## src/rtl/expr_eval_ctrl.sv

```systemverilog
// Streaming syntax checker and evaluator for "d (op d)* =" expressions, '*' over '+'.
// Optional sticky overflow flag enabled by defining EXPR_EVAL_OVF_EN.
module expr_eval_ctrl #(
    parameter int W = 16
) (
    input  logic         clk,
    input  logic         clr,
    input  logic         in_valid,
    input  logic [7:0]   in_char,
    output logic         in_ready,
    output logic         res_valid,
    input  logic         res_ready,
    output logic [W-1:0] result,
    output logic         err,
    output logic         ovf
);
    typedef enum logic [1:0] {EXP_OPND, EXP_OP, ERR, RESULT} state_t;

    state_t       state_q, state_d;
    logic [W-1:0] sum_q, sum_d, term_q, term_d, result_q, result_d;
    logic         mul_pend_q, mul_pend_d, err_q, err_d, in_ready_q, in_ready_d;
    logic         take, is_dig, is_add, is_mul, is_eq;
    logic [3:0]   digit;
    logic [W-1:0] prod_w, sum_w;

    assign digit  = in_char[3:0];
    assign is_dig = (in_char >= 8'h30) && (in_char <= 8'h39);
    assign is_add = (in_char == 8'h2b);
    assign is_mul = (in_char == 8'h2a);
    assign is_eq  = (in_char == 8'h3d);
    assign take   = in_valid & in_ready_q;

`ifdef EXPR_EVAL_OVF_EN
    logic [W+3:0] prod;
    logic [W:0]   sum_plus;
    logic         mul_ovf, add_ovf, ovf_q, ovf_d;
    assign prod     = {4'b0, term_q} * {{W{1'b0}}, digit};
    assign sum_plus = {1'b0, sum_q} + {1'b0, term_q};
    assign mul_ovf  = |prod[W+3:W];
    assign add_ovf  = sum_plus[W];
    assign prod_w   = prod[W-1:0];
    assign sum_w    = sum_plus[W-1:0];
    assign ovf      = ovf_q;
`else
    assign prod_w = term_q * {{(W-4){1'b0}}, digit};
    assign sum_w  = sum_q + term_q;
    assign ovf    = 1'b0;
`endif

    always_comb begin
        state_d    = state_q;
        sum_d      = sum_q;
        term_d     = term_q;
        mul_pend_d = mul_pend_q;
        result_d   = result_q;
        err_d      = err_q;
`ifdef EXPR_EVAL_OVF_EN
        ovf_d      = ovf_q;
`endif
        case (state_q)
            EXP_OPND: if (take) begin
                if (is_dig) begin
                    term_d  = mul_pend_q ? prod_w : {{(W-4){1'b0}}, digit};
`ifdef EXPR_EVAL_OVF_EN
                    ovf_d   = ovf_q | (mul_pend_q & mul_ovf);
`endif
                    state_d = EXP_OP;
                end else if (is_eq) begin
                    result_d = '0;
                    err_d    = 1'b1;
`ifdef EXPR_EVAL_OVF_EN
                    ovf_d    = 1'b0;
`endif
                    state_d  = RESULT;
                end else begin
                    state_d = ERR;
                end
            end
            EXP_OP: if (take) begin
                if (is_add) begin
                    sum_d      = sum_w;
                    mul_pend_d = 1'b0;
`ifdef EXPR_EVAL_OVF_EN
                    ovf_d      = ovf_q | add_ovf;
`endif
                    state_d    = EXP_OPND;
                end else if (is_mul) begin
                    mul_pend_d = 1'b1;
                    state_d    = EXP_OPND;
                end else if (is_eq) begin
                    result_d = sum_w;
                    err_d    = 1'b0;
`ifdef EXPR_EVAL_OVF_EN
                    ovf_d    = ovf_q | add_ovf;
`endif
                    state_d  = RESULT;
                end else begin
                    state_d = ERR;
                end
            end
            ERR: if (take && is_eq) begin
                result_d = '0;
                err_d    = 1'b1;
`ifdef EXPR_EVAL_OVF_EN
                ovf_d    = 1'b0;
`endif
                state_d  = RESULT;
            end
            default: if (res_ready) begin
                // Handshake: start a fresh expression with clean accumulators
                sum_d      = '0;
                term_d     = '0;
                mul_pend_d = 1'b0;
                result_d   = '0;
                err_d      = 1'b0;
`ifdef EXPR_EVAL_OVF_EN
                ovf_d      = 1'b0;
`endif
                state_d    = EXP_OPND;
            end
        endcase
        in_ready_d = (state_d != RESULT);
    end

    always_ff @(posedge clk or posedge clr) begin
        if (clr) begin
            state_q    <= EXP_OPND;
            sum_q      <= '0;
            term_q     <= '0;
            mul_pend_q <= 1'b0;
            result_q   <= '0;
            err_q      <= 1'b0;
            in_ready_q <= 1'b1;
`ifdef EXPR_EVAL_OVF_EN
            ovf_q      <= 1'b0;
`endif
        end else begin
            state_q    <= state_d;
            sum_q      <= sum_d;
            term_q     <= term_d;
            mul_pend_q <= mul_pend_d;
            result_q   <= result_d;
            err_q      <= err_d;
            in_ready_q <= in_ready_d;
`ifdef EXPR_EVAL_OVF_EN
            ovf_q      <= ovf_d;
`endif
        end
    end

    assign in_ready  = in_ready_q;
    assign res_valid = (state_q == RESULT);
    assign result    = result_q;
    assign err       = err_q;
endmodule

```

## config.mk

```make
export PLATFORM = asap7
export DESIGN_NAME = expr_eval_ctrl
export DESIGN_NICKNAME = d
export VERILOG_FILES = /design/src/rtl/expr_eval_ctrl.sv
export SDC_FILE = /design/constraint.sdc
export NUM_CORES = 1
export LEC_CHECK = 0
export ABC_AREA = 1
export BUFFER_PORTS_ARGS = -buffer_cell BUFx2_ASAP7_75t_R
export CORE_MARGIN = 1.5
export CORE_UTILIZATION = 62
export CORNER = BC
export DETAILED_ROUTE_END_ITERATION = 6
export MAX_ROUTING_LAYER = M5
export PLACE_DENSITY = 0.88
export SLEW_MARGIN = 15
export SYNTH_ARGS = -nofsm -noshare
export SYNTH_HDL_FRONTEND = slang
export SYNTH_SLANG_ARGS = --single-unit
```

## constraint.sdc

```tcl
# times in ps, capacitances in fF
create_clock -name clk -period 390 [get_ports clk]
set_input_delay 19.5 -clock clk [delete_from_list [all_inputs] [get_ports clk]]
set_output_delay 19.5 -clock clk [all_outputs]
set_load 1 [all_outputs]
```

==> impl_table.tex, run 1 <==
\begin{tabular}{lr}
\hline
Metric & Value \\
\hline
\multicolumn{2}{l}{\textbf{Run status}} \\
Run status & finished, final reports clean \\
\multicolumn{2}{l}{\textbf{Final layout}} \\
Fill cell count & about 600 \\
Layout-stage area growth over the synthesis result & 8.814\% \\
Final cell count without fillers & $\sim$770 \\
Antenna diodes & 0 \\
Fin nets & between 700 and 800 \\
Share of the core filled with cells & 70.09\% \\
Fraction of final layout cells sized beyond drive strength 1 & 23.11\% \\
\multicolumn{2}{l}{\textbf{Detailed routing}} \\
DRC marker count from the first detailed-route iteration & 60 \\
Residual antenna-violating net count after detailed routing & 0 \\
Routed WL & 1.338 mm \\
Vias/cell & 6.504 \\
DRC errors left & 0 \\
Wirelength per Cell & 1.747 um \\
First-pass detailed-route iteration total & 4 \\
Via count & 4982 \\
\multicolumn{2}{l}{\textbf{Die}} \\
Std cell rows & 39 \\
Die area & 193.1 um\^{}2 \\
Die W & 13.90 um \\
Floorplan Core Area & about 110 um\^{}2 \\
Initial Utilization & 64.41\% \\
Die Span Y & 13.90 um \\
\# IOs & 32 \\
\multicolumn{2}{l}{\textbf{Synthesis}} \\
Count of warnings emitted by yosys & 1 \\
Asr flop ratio synth & 100.0\% \\
Most used standard cell by instance count after synthesis & NOR2x1\_ASAP7\_75t\_R \\
Average footprint of a synthesized cell & 0.1205 um\^{}2 \\
Flop and latch count out of synthesis & between 50 and 60 \\
Biggest area consumer among synthesized cells & DFFASRHQNx1\_ASAP7\_75t\_R \\
Mapped Area & around 74 um\^{}2 \\
Portion of the post-synthesis area used by sequential elements & a little over a quarter \\
Gate count of the mapped netlist & 611 \\
Unique cell type count in the Yosys netlist & 36 \\
Predominant post-synthesis flop cell & DFFASRHQNx1\_ASAP7\_75t\_R \\
Area share of the largest cell type after synthesis & 27.29\% \\
Dominant cells by area after synthesis & DFFASRHQNx1\_ASAP7\_75t\_R (27\%), NOR2x1\_ASAP7\_75t\_R (13\%), FAx1\_ASAP7\_75t\_R (7.5\%) \\
Commonest cells in the netlist & NOR2x1\_ASAP7\_75t\_R (111), INVx1\_ASAP7\_75t\_R (100), DFFASRHQNx1\_ASAP7\_75t\_R (53) \\
\multicolumn{2}{l}{\textbf{Critical path}} \\
Cells on worst reg2reg path & 12 \\
Capture instance of the worst register-to-register path & term\_q[12] \\
Reg-to-reg critical path startpoint & term\_q[0] \\
Reg2Reg Setup Slack & 21 ps \\
Worst EP required & 423 ps \\
Crit path arrival time & 401 ps \\
Critical setup path kind & reg2reg \\
Sort of element at the end of the critical path & flip-flop \\
Crit-path max FO & 5 \\
Worst Setup Start Kind & flip-flop \\
\multicolumn{2}{l}{\textbf{CTS}} \\
Number of gates given a new drive strength after cts & 0 \\
CTS clock-pin slew for the worst setup and hold paths & 24 ps \\
CTS tree & done \\
Clk Tree Root Cell & BUFx4\_ASAP7\_75t\_R \\
Number of buffers inserted during clock tree synthesis & 5 \\
CTS sink count & 53 \\
Maximum buffer depth of the clock tree & 2 \\
H-tree depth reported by CTS & 2 \\
Latest clock arrival within the worst-skew pair & around 47 ps \\
\multicolumn{2}{l}{\textbf{Timing}} \\
Unrepaired setup endpoints after global routing & no \\
Worst Clk Skew & 4.825 ps \\
Endpoints failing hold & 0 \\
Total negative setup slack & 0 ps \\
Fraction of the cycle the final worst path needs & 94.51\% \\
Worst rel slew slack & 33.89\% \\
Setup-violating endpoint count in the final report & 0 \\
Clock period minus worst slack & 368.6 ps \\
Max Slew Vio Count & 0 \\
Maximum clock frequency & 2.713 GHz \\
Transition time at the pin with the least slew margin & approximately 210 ps \\
\multicolumn{2}{l}{\textbf{Pwr}} \\
Peak supply drop & 8.784 mV \\
Leakage component of the power & about 47 nW \\
Power density over cell area & 16270 nW/um\^{}2 \\
\multicolumn{2}{l}{\textbf{Placement}} \\
Last weighted congestion value of the routability-driven placer & 0.5687 \\
Cells after DPL & 757 \\
Half-perimeter wire length after detailed placement & 1.112 mm \\
Number of port buffers & 30 \\
\multicolumn{2}{l}{\textbf{Worst hold path}} \\
Worst min-delay path class & in2reg \\
Hold wc startpoint & in\_char[0] \\
End point of the most critical hold path & term\_q[0] \\
Worst hold path depth & 3 \\
\multicolumn{2}{l}{\textbf{GRT}} \\
Overall overflow remaining after global route & 0 \\
First-pass GRT wire length & 2.227 mm \\
Total GRT Usage & between 10\% and 20\% \\
Via count of the first global-routing pass & 4840 \\
Pin count of the biggest net entering global routing & 33 \\
\multicolumn{2}{l}{\textbf{Job}} \\
MaxCap Viol Count & 0 \\
\hline
\end{tabular}
-- report_power, final --
| group | internal [mW] | switching, mW | leakage (nW) | total (mW) |
|---|---|---|---|---|
| clock network | 0.0376 | 0.0743 | 0.621 | 0.112 |
| registers | 0.285 | 0.102 | 5.96 | 0.387 |
| logic | 0.362 | 0.442 | 40.0 | 0.804 |
-- final cells by class --
class	instances	area, um^2	share of cell area, %
Multi-Input combinational cell	422	46.20	57.68
Sequential cell	53	20.09	25.08
Inverter	109	4.928	6.152
Clock buffer	5	0.5103	0.6371
Tie cell	54	2.362	2.949
Tap cell	78	2.274	2.839
Clock inverter	3	0.5103	0.6371
Timing Repair Buffer	42	3.222	4.023
-- kinds of logic (layout without fill, tap and decap cells) --
logic type	count (synthesis)	count (layout)	synth area share, %
flip-flops	53	53	27.29
XOR/XNOR	31	31	6.833
AND/OR/NAND/NOR	221	221	27.29
other	2	54	0.1188
buffers and inverters	134	159	9.824
adder cells (fa/ha/maj)	33	33	8.556
AO/OA/AOI/OAI	137	137	20.08
-- state kept, by name, indices dropped and copies added (netlist names) --
signal,cells
result,16
sum_q,16
term_q,16
state_q,2
err,1
in_ready,1
mul_pend_q,1
-- cells in the final DEF, fill, tap and decap left out, drive strengths merged --
master | synthesis | routed
MAJ | 6 | 6
OAI22 | 4 | 4
AND2 | 42 | 42
AO22 | 4 | 4
AOI221 | 1 | 1
OA211 | 1 | 1
AND3 | 6 | 6
AO221 | 3 | 3
TIEHI | 1 | 53
NAND3 | 1 | 1
OR4 | 1 | 1
BUF | 25 | 47
FA | 27 | 27
XOR2 | 22 | 22
OAI21 | 30 | 30
AO32 | 5 | 5
TIELO | 1 | 1
CKINVDC | 0 | 1
AOI21 | 32 | 32
INV | 109 | 111
XNOR2 | 9 | 9
OR2 | 9 | 9
AO21 | 49 | 49
NAND2 | 45 | 45
OA21 | 8 | 8
DFFASRHQN | 53 | 53
NOR2 | 113 | 113
AND4 | 4 | 4
-- critical path, cell delays in order, from the launching register on --
cell and delay (ps):
DFFASRHQNx1_ASAP7_75t_R 62, NOR2x1_ASAP7_75t_R 22, FAx1_ASAP7_75t_R 35, INVx1_ASAP7_75t_R 13, FAx1_ASAP7_75t_R 65, FAx1_ASAP7_75t_R 40
AO21x1_ASAP7_75t_R 25, AND4x1_ASAP7_75t_R 29, NOR2x1_ASAP7_75t_R 14, NOR2x1_ASAP7_75t_R 11, NOR2x1_ASAP7_75t_R 11, AND2x2_ASAP7_75t_R 18
OAI21x1_ASAP7_75t_R 8
-- worst max path at each step --
| stage | start | end | slack, ps | cells past startpoint |
|---|---|---|---|---|
| 2_1_floorplan | in_char[2] | term_q[12] | 52 | 15 |
| 3_3_place_gp | in_char[2] | term_q[12] | 21 | 14 |
| 3_5_place_dp | in_char[2] | term_q[12] | 10 | 14 |
| 4_1_cts | term_q[0] | term_q[12] | 21 | 12 |
| 5_1_grt | term_q[0] | term_q[12] | 7 | 12 |
| 6_report | term_q[0] | term_q[12] | 21 | 12 |
-- per-layer routing --
| metal | global-route usage (%) | wire, um | part of all wire, % |
|---|---|---|---|
| M7 | - | 0 | 0 |
| M6 | - | 0 | 0 |
| M5 | 1.794 | 33 | 2.5 |
| M4 | 1.402 | 121 | 9.0 |
| M3 | 19.29 | 717 | 54 |
| M2 | 19.20 | 466 | 35 |
-- per-stage QoR --
stage / worst slack [ps] / hold WS [ps] / power, mW / area [um^2]
6_report: 21.40 / 2.912 / 1.303 / 80.10
5_1_grt: 7.337 / 1.641 / 1.357 / 80.10
4_1_cts: 20.85 / 1.835 / 1.308 / 80.10
3_5_place_dp: 9.965 / 46.58 / 1.196 / 79.01
2_1_floorplan: 51.77 / 33.17 / 1.117 / 75.89
3_3_place_gp: 20.67 / 45.71 / 1.180 / 79.01
-- repair_timing --
action	4_1_cts	5_1_grt
hold buffers	1	0
setup buffers	0	0
hold endpoints to repair	1	0
No activity file was read; power rests on OpenSTA's default activity.
==> run 2: changes to the inputs <==
- CELL_PAD_IN_SITES_DETAIL_PLACEMENT: not set -> 1
- CELL_PAD_IN_SITES_GLOBAL_PLACEMENT: not set -> 2
- CORE_UTILIZATION: 62 -> 41
==> run 2 against run 1 <==
  * Wire length is 12% higher
  * Register-to-register slack hardly changed
  * Global-route usage is 2.1 points lower
  * Setup slack got worse by 0.94 ps
  * Clock skew is 1.3 ps lower
  * Non-clock buffer count grew 5
==> impl_table.tex, run 2 (synthesized netlist as in run 1, its figures left out) <==
\begin{tabular}{lr}
\hline
Metric & Value \\
\hline
\multicolumn{2}{l}{\textbf{Run status}} \\
Run status & finished, final reports clean \\
\multicolumn{2}{l}{\textbf{Critical path}} \\
Reg2Reg Setup Slack & around 20 ps \\
Crit path arrival time & 403 ps \\
Worst EP required & 424 ps \\
Last element of the critical path & term\_q[12] \\
Sort of element at the end of the critical path & flip-flop \\
Crit-path max FO & 4 \\
Worst Setup Start Kind & flip-flop \\
Critical setup path kind & reg2reg \\
Cells on worst reg2reg path & 12 \\
Startpoint of the most critical setup path & term\_q[1] \\
Reg-to-reg critical path startpoint & term\_q[1] \\
Capture instance of the worst register-to-register path & term\_q[12] \\
\multicolumn{2}{l}{\textbf{Die}} \\
\# IOs & 32 \\
Die area & 268.9 um\^{}2 \\
Std cell rows & 49 \\
Die W & 16.40 um \\
Floorplan Core Area & 176.5 um\^{}2 \\
Initial Utilization & 41.72\% \\
Die Span Y & 16.40 um \\
\multicolumn{2}{l}{\textbf{Timing}} \\
Worst rel slew slack & between 50 and 60\% \\
Max Slew Vio Count & 0 \\
Fraction of the cycle the final worst path needs & 94.75\% \\
Unrepaired setup endpoints after global routing & no \\
Clock period minus worst slack & 369.5 ps \\
Endpoints failing hold & 0 \\
Final Worst Setup Slack & about 20 ps \\
Setup-violating endpoint count in the final report & 0 \\
Transition time at the pin with the least slew margin & 142.7 ps \\
Total negative setup slack & 0 ps \\
Worst Clk Skew & about 3.5 ps \\
Worst hold slack after final layout & 2.304 ps \\
Maximum clock frequency & 2.706 GHz \\
\multicolumn{2}{l}{\textbf{Pwr}} \\
Leakage component of the power & roughly 47 nW \\
Power dissipated by switching net loads & 0.6257 mW \\
Flop pwr share & between 20 and 30\% \\
Peak supply drop & 3.771 mV \\
Combinational cell fraction of total power & 61.8\% \\
Cell internal pwr & 0.6889 mW \\
Clock network fraction of total power & $\sim$8.7\% \\
Power density over cell area & 16210 nW/um\^{}2 \\
Net switching share of the total power & a little under half \\
\multicolumn{2}{l}{\textbf{Final layout}} \\
Top library cells by usage in the layout, fill and taps aside & NOR2x1\_ASAP7\_75t\_R (111), INVx1\_ASAP7\_75t\_R (100), DFFASRHQNx1\_ASAP7\_75t\_R (53), TIEHIx1\_ASAP7\_75t\_R (53), AO21x1\_ASAP7\_75t\_R (49) \\
Layout-stage area growth over the synthesis result & 10.20\% \\
Fin nets & $\sim$730 \\
Fraction of final layout cells sized beyond drive strength 1 & 23.67\% \\
Share of the core filled with cells & a little under half \\
Leading cell type in the layout, fill and taps excluded & NOR2x1\_ASAP7\_75t\_R \\
Antenna diodes & 0 \\
\multicolumn{2}{l}{\textbf{GRT}} \\
Pin count of the biggest net entering global routing & 36 \\
Via count of the first global-routing pass & 5015 \\
First-pass GRT wire length & 2.478 mm \\
Overall overflow remaining after global route & 0 \\
Total GRT Usage & 9.215\% \\
\multicolumn{2}{l}{\textbf{Placement}} \\
Last weighted congestion value of the routability-driven placer & 0.6119 \\
Half-perimeter wire length after detailed placement & 1.256 mm \\
Place WS & 14.32 ps \\
Number of port buffers & 30 \\
\multicolumn{2}{l}{\textbf{Detailed routing}} \\
Vias/cell & 6.286 \\
Via count & 4972 \\
Wirelength per Cell & 1.900 um \\
First-pass detailed-route iteration total & 4 \\
DRC marker count from the first detailed-route iteration & 85 \\
Routed WL & 1.503 mm \\
DRC errors left & 0 \\
Residual antenna-violating net count after detailed routing & 0 \\
\multicolumn{2}{l}{\textbf{CTS}} \\
Post-CTS setup buffer count & 0 \\
CTS tree & done \\
Number of buffers inserted during clock tree synthesis & 5 \\
H-tree depth reported by CTS & 2 \\
Clk Tree Root Cell & BUFx4\_ASAP7\_75t\_R \\
Maximum buffer depth of the clock tree & 2 \\
Latest clock arrival within the worst-skew pair & 46 ps \\
Number of gates given a new drive strength after cts & 0 \\
CTS clock-pin slew for the worst setup and hold paths & 25 ps \\
CTS sink count & 53 \\
\multicolumn{2}{l}{\textbf{Job}} \\
MaxCap Viol Count & 0 \\
\multicolumn{2}{l}{\textbf{Worst hold path}} \\
Worst min-delay path class & in2async \\
\hline
\end{tabular}
[run 2: cell count changes in the layout (fill, tap and decap cells not counted)]
cell               before  now
BUFx3_ASAP7_75t_R      11   16
[run 2: worst max-delay path, cell delays in order, from the launching register on]
cell	delay, ps
DFFASRHQNx1_ASAP7_75t_R	61
NOR2x1_ASAP7_75t_R	23
FAx1_ASAP7_75t_R	33
INVx1_ASAP7_75t_R	13
FAx1_ASAP7_75t_R	65
FAx1_ASAP7_75t_R	40
AO21x1_ASAP7_75t_R	25
AND4x1_ASAP7_75t_R	30
NOR2x1_ASAP7_75t_R	15
NOR2x1_ASAP7_75t_R	11
NOR2x1_ASAP7_75t_R	11
AND2x2_ASAP7_75t_R	18
OAI21x1_ASAP7_75t_R	8
[run 2: cell type report]
cell class / instances / area [um^2]
fillers: 1231 / 95.34
multi-input cells: 422 / 46.20
flip-flops and latches: 53 / 20.09
inverters: 109 / 4.928
repair buffers: 47 / 3.660
well taps: 98 / 2.858
tie cells: 54 / 2.362
clock buffers: 5 / 0.5103
clock inverters: 3 / 0.5103
[run 2: metal layers]
| layer | GRT usage, % | wire length, um | up-vias |
|---|---|---|---|
| M7 | - | 0 | - |
| M6 | - | 0 | 0 |
| M5 | 1.447 | 31 | 0 |
| M4 | 0.9415 | 80 | 24 |
| M3 | 15.71 | 795 | 158 |
| M2 | 15.89 | 595 | 2858 |
| M1 | - | - | 1932 |
[run 2: metrics by stage]
stage / power (mW) / instance area [um^2] / std cells
after detailed placement: 1.209 / 80.03 / 782
after floorplan: 1.117 / 75.89 / 663
after CTS: 1.324 / 81.12 / 791
after global placement: 1.194 / 80.03 / 782
final: 1.315 / 81.12 / 791
after global routing: 1.372 / 81.12 / 791
[run 2: power groups by stage]
stage | clock network, mW | registers [mW] | logic [mW]
after floorplan | 0 | 0.356 | 0.761
after global routing | 0.122 | 0.393 | 0.856
after global placement | 0 | 0.391 | 0.803
final | 0.114 | 0.388 | 0.813
after CTS | 0.117 | 0.388 | 0.819
after detailed placement | 0 | 0.393 | 0.816
[run 2: how the worst min path moves through the flow]
stage | endpoint | slack [ps] | cells after the start
3_3_place_gp | sum_q[7] | 47 | 1
5_1_grt | sum_q[0] | 3 | 2
3_5_place_dp | err | 47 | 2
6_report | sum_q[0] | 2 | 2
2_1_floorplan | state_q[0] | 33 | 2
4_1_cts | state_q[0] | 3 | 4
[run 2: what timing repair did]
item / CTS / global route
endpoints found under the setup margin: 0 / 0
endpoints found under the hold margin: 1 / 0
hold buffers: 1 / 0
==> run 3: changes to the inputs <==
- ABC_AREA: 1 -> not set
- PLACE_DENSITY: 0.88 -> 0.87
==> run 3 against run 2 <==
  * Area after synthesis is 0.34% higher
  * Non-clock buffer count rose by 10
  * Via count grew 4.0%
  * Wire length rose by 2.8%
  * Clock skew rose by 0.25 ps
  * Synthesized cell count down 5.4%
  * Maximum frequency down 3.8%
  * Cell count down 3.3%
  * Clock power is 5% lower
  * Sequential power down 61%
  * Register-to-register slack worse by 15 ps
==> impl_table.tex, run 3 <==
\begin{tabular}{lr}
\hline
Metric & Value \\
\hline
\multicolumn{2}{l}{\textbf{Detailed routing}} \\
DRC marker count from the first detailed-route iteration & 86 \\
Routed WL & 1.545 mm \\
First-pass detailed-route iteration total & 4 \\
Via count & approximately 5200 \\
M3 WL post-DR & around 800 um \\
Vias/cell & 6.762 \\
DRC errors left & 0 \\
M4 Wirelength & 75 um \\
Wirelength per Cell & 2.020 um \\
M2 WL & 641 um \\
Highest Signal Layer & M5 \\
Residual antenna-violating net count after detailed routing & 0 \\
\multicolumn{2}{l}{\textbf{Final layout}} \\
Fin nets & 705 \\
Layout-stage area growth over the synthesis result & 11.51\% \\
Final cell count without fillers & around 770 \\
Fill cell count & 1200 \\
Seq. cell area & $\sim$20 um\^{}2 \\
Top library cells by usage in the layout, fill and taps aside & INVx1\_ASAP7\_75t\_R (79), AND2x2\_ASAP7\_75t\_R (70), DFFASRHQNx1\_ASAP7\_75t\_R (53), TIEHIx1\_ASAP7\_75t\_R (53), AO21x1\_ASAP7\_75t\_R (41) \\
Fraction of final layout cells sized beyond drive strength 1 & around two fifths \\
Combined area of the multi-input logic cells & 48.14 um\^{}2 \\
Antenna diodes & 0 \\
Leading cell type in the layout, fill and taps excluded & INVx1\_ASAP7\_75t\_R \\
\multicolumn{2}{l}{\textbf{Critical path}} \\
Cells on worst reg2reg path & 15 \\
Reg2Reg Setup Slack & 6 ps \\
Highest cell delay on the worst timing path & 52 ps \\
Crit-path max FO & 3 \\
Cell Chain, Critical Path & INVx2 > AND2x4 > FAx1 > INVx1 > FAx1 > FAx1 > INVx1 > MAJx2 > OA221x2 > OA31x2 > OA21x2 > AO221x1 > NAND2x1 > XNOR2x2 > OAI22x1 \\
Critical setup path kind & reg2reg \\
Crit path arrival time & 416 ps \\
Crit path top cell by count & FAx1\_ASAP7\_75t\_R \\
Worst Setup Start Kind & flip-flop \\
Worst EP required & 422 ps \\
Reg-to-reg critical path startpoint & term\_q[1] \\
Worst path slowest cell & FAx1\_ASAP7\_75t\_R \\
Sort of element at the end of the critical path & flip-flop \\
Capture instance of the worst register-to-register path & term\_q[14] \\
\multicolumn{2}{l}{\textbf{Pwr}} \\
Leakage component of the power & 54.54 nW \\
Peak supply drop & 1.497 mV \\
Power density over cell area & just over 4000 nW/um\^{}2 \\
\multicolumn{2}{l}{\textbf{Worst hold path}} \\
Hold wc startpoint & res\_ready \\
End point of the most critical hold path & state\_q[1] \\
Worst hold path depth & 4 \\
Worst min-delay path class & in2reg \\
\multicolumn{2}{l}{\textbf{Timing}} \\
Maximum clock frequency & between 2 and 3 GHz \\
Unrepaired setup endpoints after global routing & yes \\
Max Slew Vio Count & 0 \\
Setup-violating endpoint count in the final report & 0 \\
Transition time at the pin with the least slew margin & 119.5 ps \\
Clock period minus worst slack & 384.1 ps \\
Worst Clk Skew & 3.803 ps \\
Worst rel slew slack & 62.66\% \\
Total negative setup slack & 0 ps \\
Final Worst Setup Slack & 5.946 ps \\
Endpoints failing hold & 0 \\
Fraction of the cycle the final worst path needs & 98.48\% \\
\multicolumn{2}{l}{\textbf{CTS}} \\
CTS tree & done \\
Clk Tree Root Cell & BUFx4\_ASAP7\_75t\_R \\
H-tree depth reported by CTS & 2 \\
CTS sink count & 53 \\
CTS clock-pin slew for the worst setup and hold paths & between 20 and 25 ps \\
Latest clock arrival within the worst-skew pair & 46 ps \\
Maximum buffer depth of the clock tree & 2 \\
Number of buffers inserted during clock tree synthesis & 5 \\
\multicolumn{2}{l}{\textbf{Synthesis}} \\
Commonest cells in the netlist & INVx1\_ASAP7\_75t\_R (82), AND2x2\_ASAP7\_75t\_R (72), DFFASRHQNx1\_ASAP7\_75t\_R (53) \\
Average footprint of a synthesized cell & 0.1278 um\^{}2 \\
Biggest area consumer among synthesized cells & DFFASRHQNx1\_ASAP7\_75t\_R \\
Flop and latch count out of synthesis & 53 \\
Portion of the post-synthesis area used by sequential elements & 27.20\% \\
Area share of the largest cell type after synthesis & 27.20\% \\
Count of warnings emitted by yosys & 1 \\
Most used standard cell by instance count after synthesis & INVx1\_ASAP7\_75t\_R \\
Unique cell type count in the Yosys netlist & 39 \\
Dominant cells by area after synthesis & DFFASRHQNx1\_ASAP7\_75t\_R (27\%), AND2x2\_ASAP7\_75t\_R (8.5\%), FAx1\_ASAP7\_75t\_R (7.5\%) \\
Gate count of the mapped netlist & 578 \\
Mapped Area & 73.86 um\^{}2 \\
Predominant post-synthesis flop cell & DFFASRHQNx1\_ASAP7\_75t\_R \\
Asr flop ratio synth & 100.0\% \\
\multicolumn{2}{l}{\textbf{Placement}} \\
Place WS & 5.515 ps \\
Number of port buffers & 30 \\
Cells after DPL & approximately 750 \\
Half-perimeter wire length after detailed placement & between 1 and 1.5 mm \\
Last weighted congestion value of the routability-driven placer & 0.5747 \\
\multicolumn{2}{l}{\textbf{Die}} \\
Die Span Y & 16.42 um \\
Die area & 269.7 um\^{}2 \\
Floorplan Core Area & between 150 and 200 um\^{}2 \\
Die W & roughly 16 um \\
\# IOs & 32 \\
Initial Utilization & between 40\% and 50\% \\
Std cell rows & between 40 and 50 \\
\multicolumn{2}{l}{\textbf{Job}} \\
MaxCap Viol Count & 0 \\
\multicolumn{2}{l}{\textbf{Run status}} \\
Run status & finished, final reports clean \\
\multicolumn{2}{l}{\textbf{GRT}} \\
Overall overflow remaining after global route & 0 \\
Via count of the first global-routing pass & slightly above 5000 \\
Pin count of the biggest net entering global routing & 38 \\
Total GRT Usage & 9.121\% \\
First-pass GRT wire length & between 2 and 2.5 mm \\
\hline
\end{tabular}
==> run 3: what timing repair did <==
action / CTS / global route
gates resized for setup: 0 / 1
hold buffers: 2 / 0
setup buffers: 0 / 4
setup endpoints to repair: 0 / 3
endpoints found under the hold margin: 16 / 0
==> run 3: worst max-delay path, delay by kind of cell, from the launching register on <==
family | cells | cell delay (ps)
adders and majority gates | 4 | 134
DFF | 1 | 48
and+or+nand+nor | 2 | 24
buffers and inverters | 3 | 39
xor gates and xnor gates | 1 | 26
AOI/OAI and AO/OA | 5 | 96
==> run 3: power breakdown <==
part	switching, mW	internal [mW]	total (mW)
Sequential	0.0104	0.140	0.150
Combinational	0.0405	0.0368	0.0774
Clock	0.0704	0.0377	0.108
Total	0.121	0.214	0.336
==> run 3: worst max-delay path by stage <==
stage	slack, ps	endpoint	cells after the start	from
finish	6	term_q[14]	15	term_q[1]
global route	-5	term_q[14]	15	term_q[2]
CTS	2	term_q[14]	15	term_q[1]
detailed placement	6	term_q[14]	15	term_q[1]
global placement	10	term_q[12]	15	term_q[0]
floorplan	0.4	term_q[12]	15	term_q[2]
==> run 3: cell type report <==
cell class | instances | area share [%]
Clock buffer | 6 | 0.7081
Clock inverter | 2 | 0.2124
Inverter | 82 | 4.408
Multi-Input combinational cell | 413 | 58.45
Sequential cell | 53 | 24.39
Tap cell | 98 | 3.470
Tie cell | 54 | 2.868
Timing Repair Buffer | 57 | 5.488
==> run 3: layer usage <==
metal  track usage, %  vias up
M7                  -        -
M6                  -        0
M5              1.279        0
M4             0.9120       17
M3              15.05      167
M2              16.50     3022
M1                  -     1967
==> run 3: through the flow <==
stage	power, mW	utilization [%]	instance area (um^2)	hold slack, ps
after floorplan	0.2190	-	76.25	36.88
after global placement	0.2298	45.75	81.05	38.19
after detailed placement	0.2310	45.75	81.05	38.76
after CTS	0.3378	46.26	81.95	5.358
after global routing	0.3482	46.49	82.36	5.969
final	0.3357	46.49	82.36	6.999
==> run 3: cells by family (layout without fill, tap and decap cells) <==
logic type                 Yosys count  after routing  synth area share (%)
DFF                                 53             53                 27.20
other                                2             54                0.1184
xor gates and xnor gates            54             54                 11.76
adders and majority gates           47             47                 11.01
and+or+nand+nor                    188            188                 22.66
AOI/OAI and AO/OA                  124            124                 19.58
buffers and inverters              110            147                 7.659
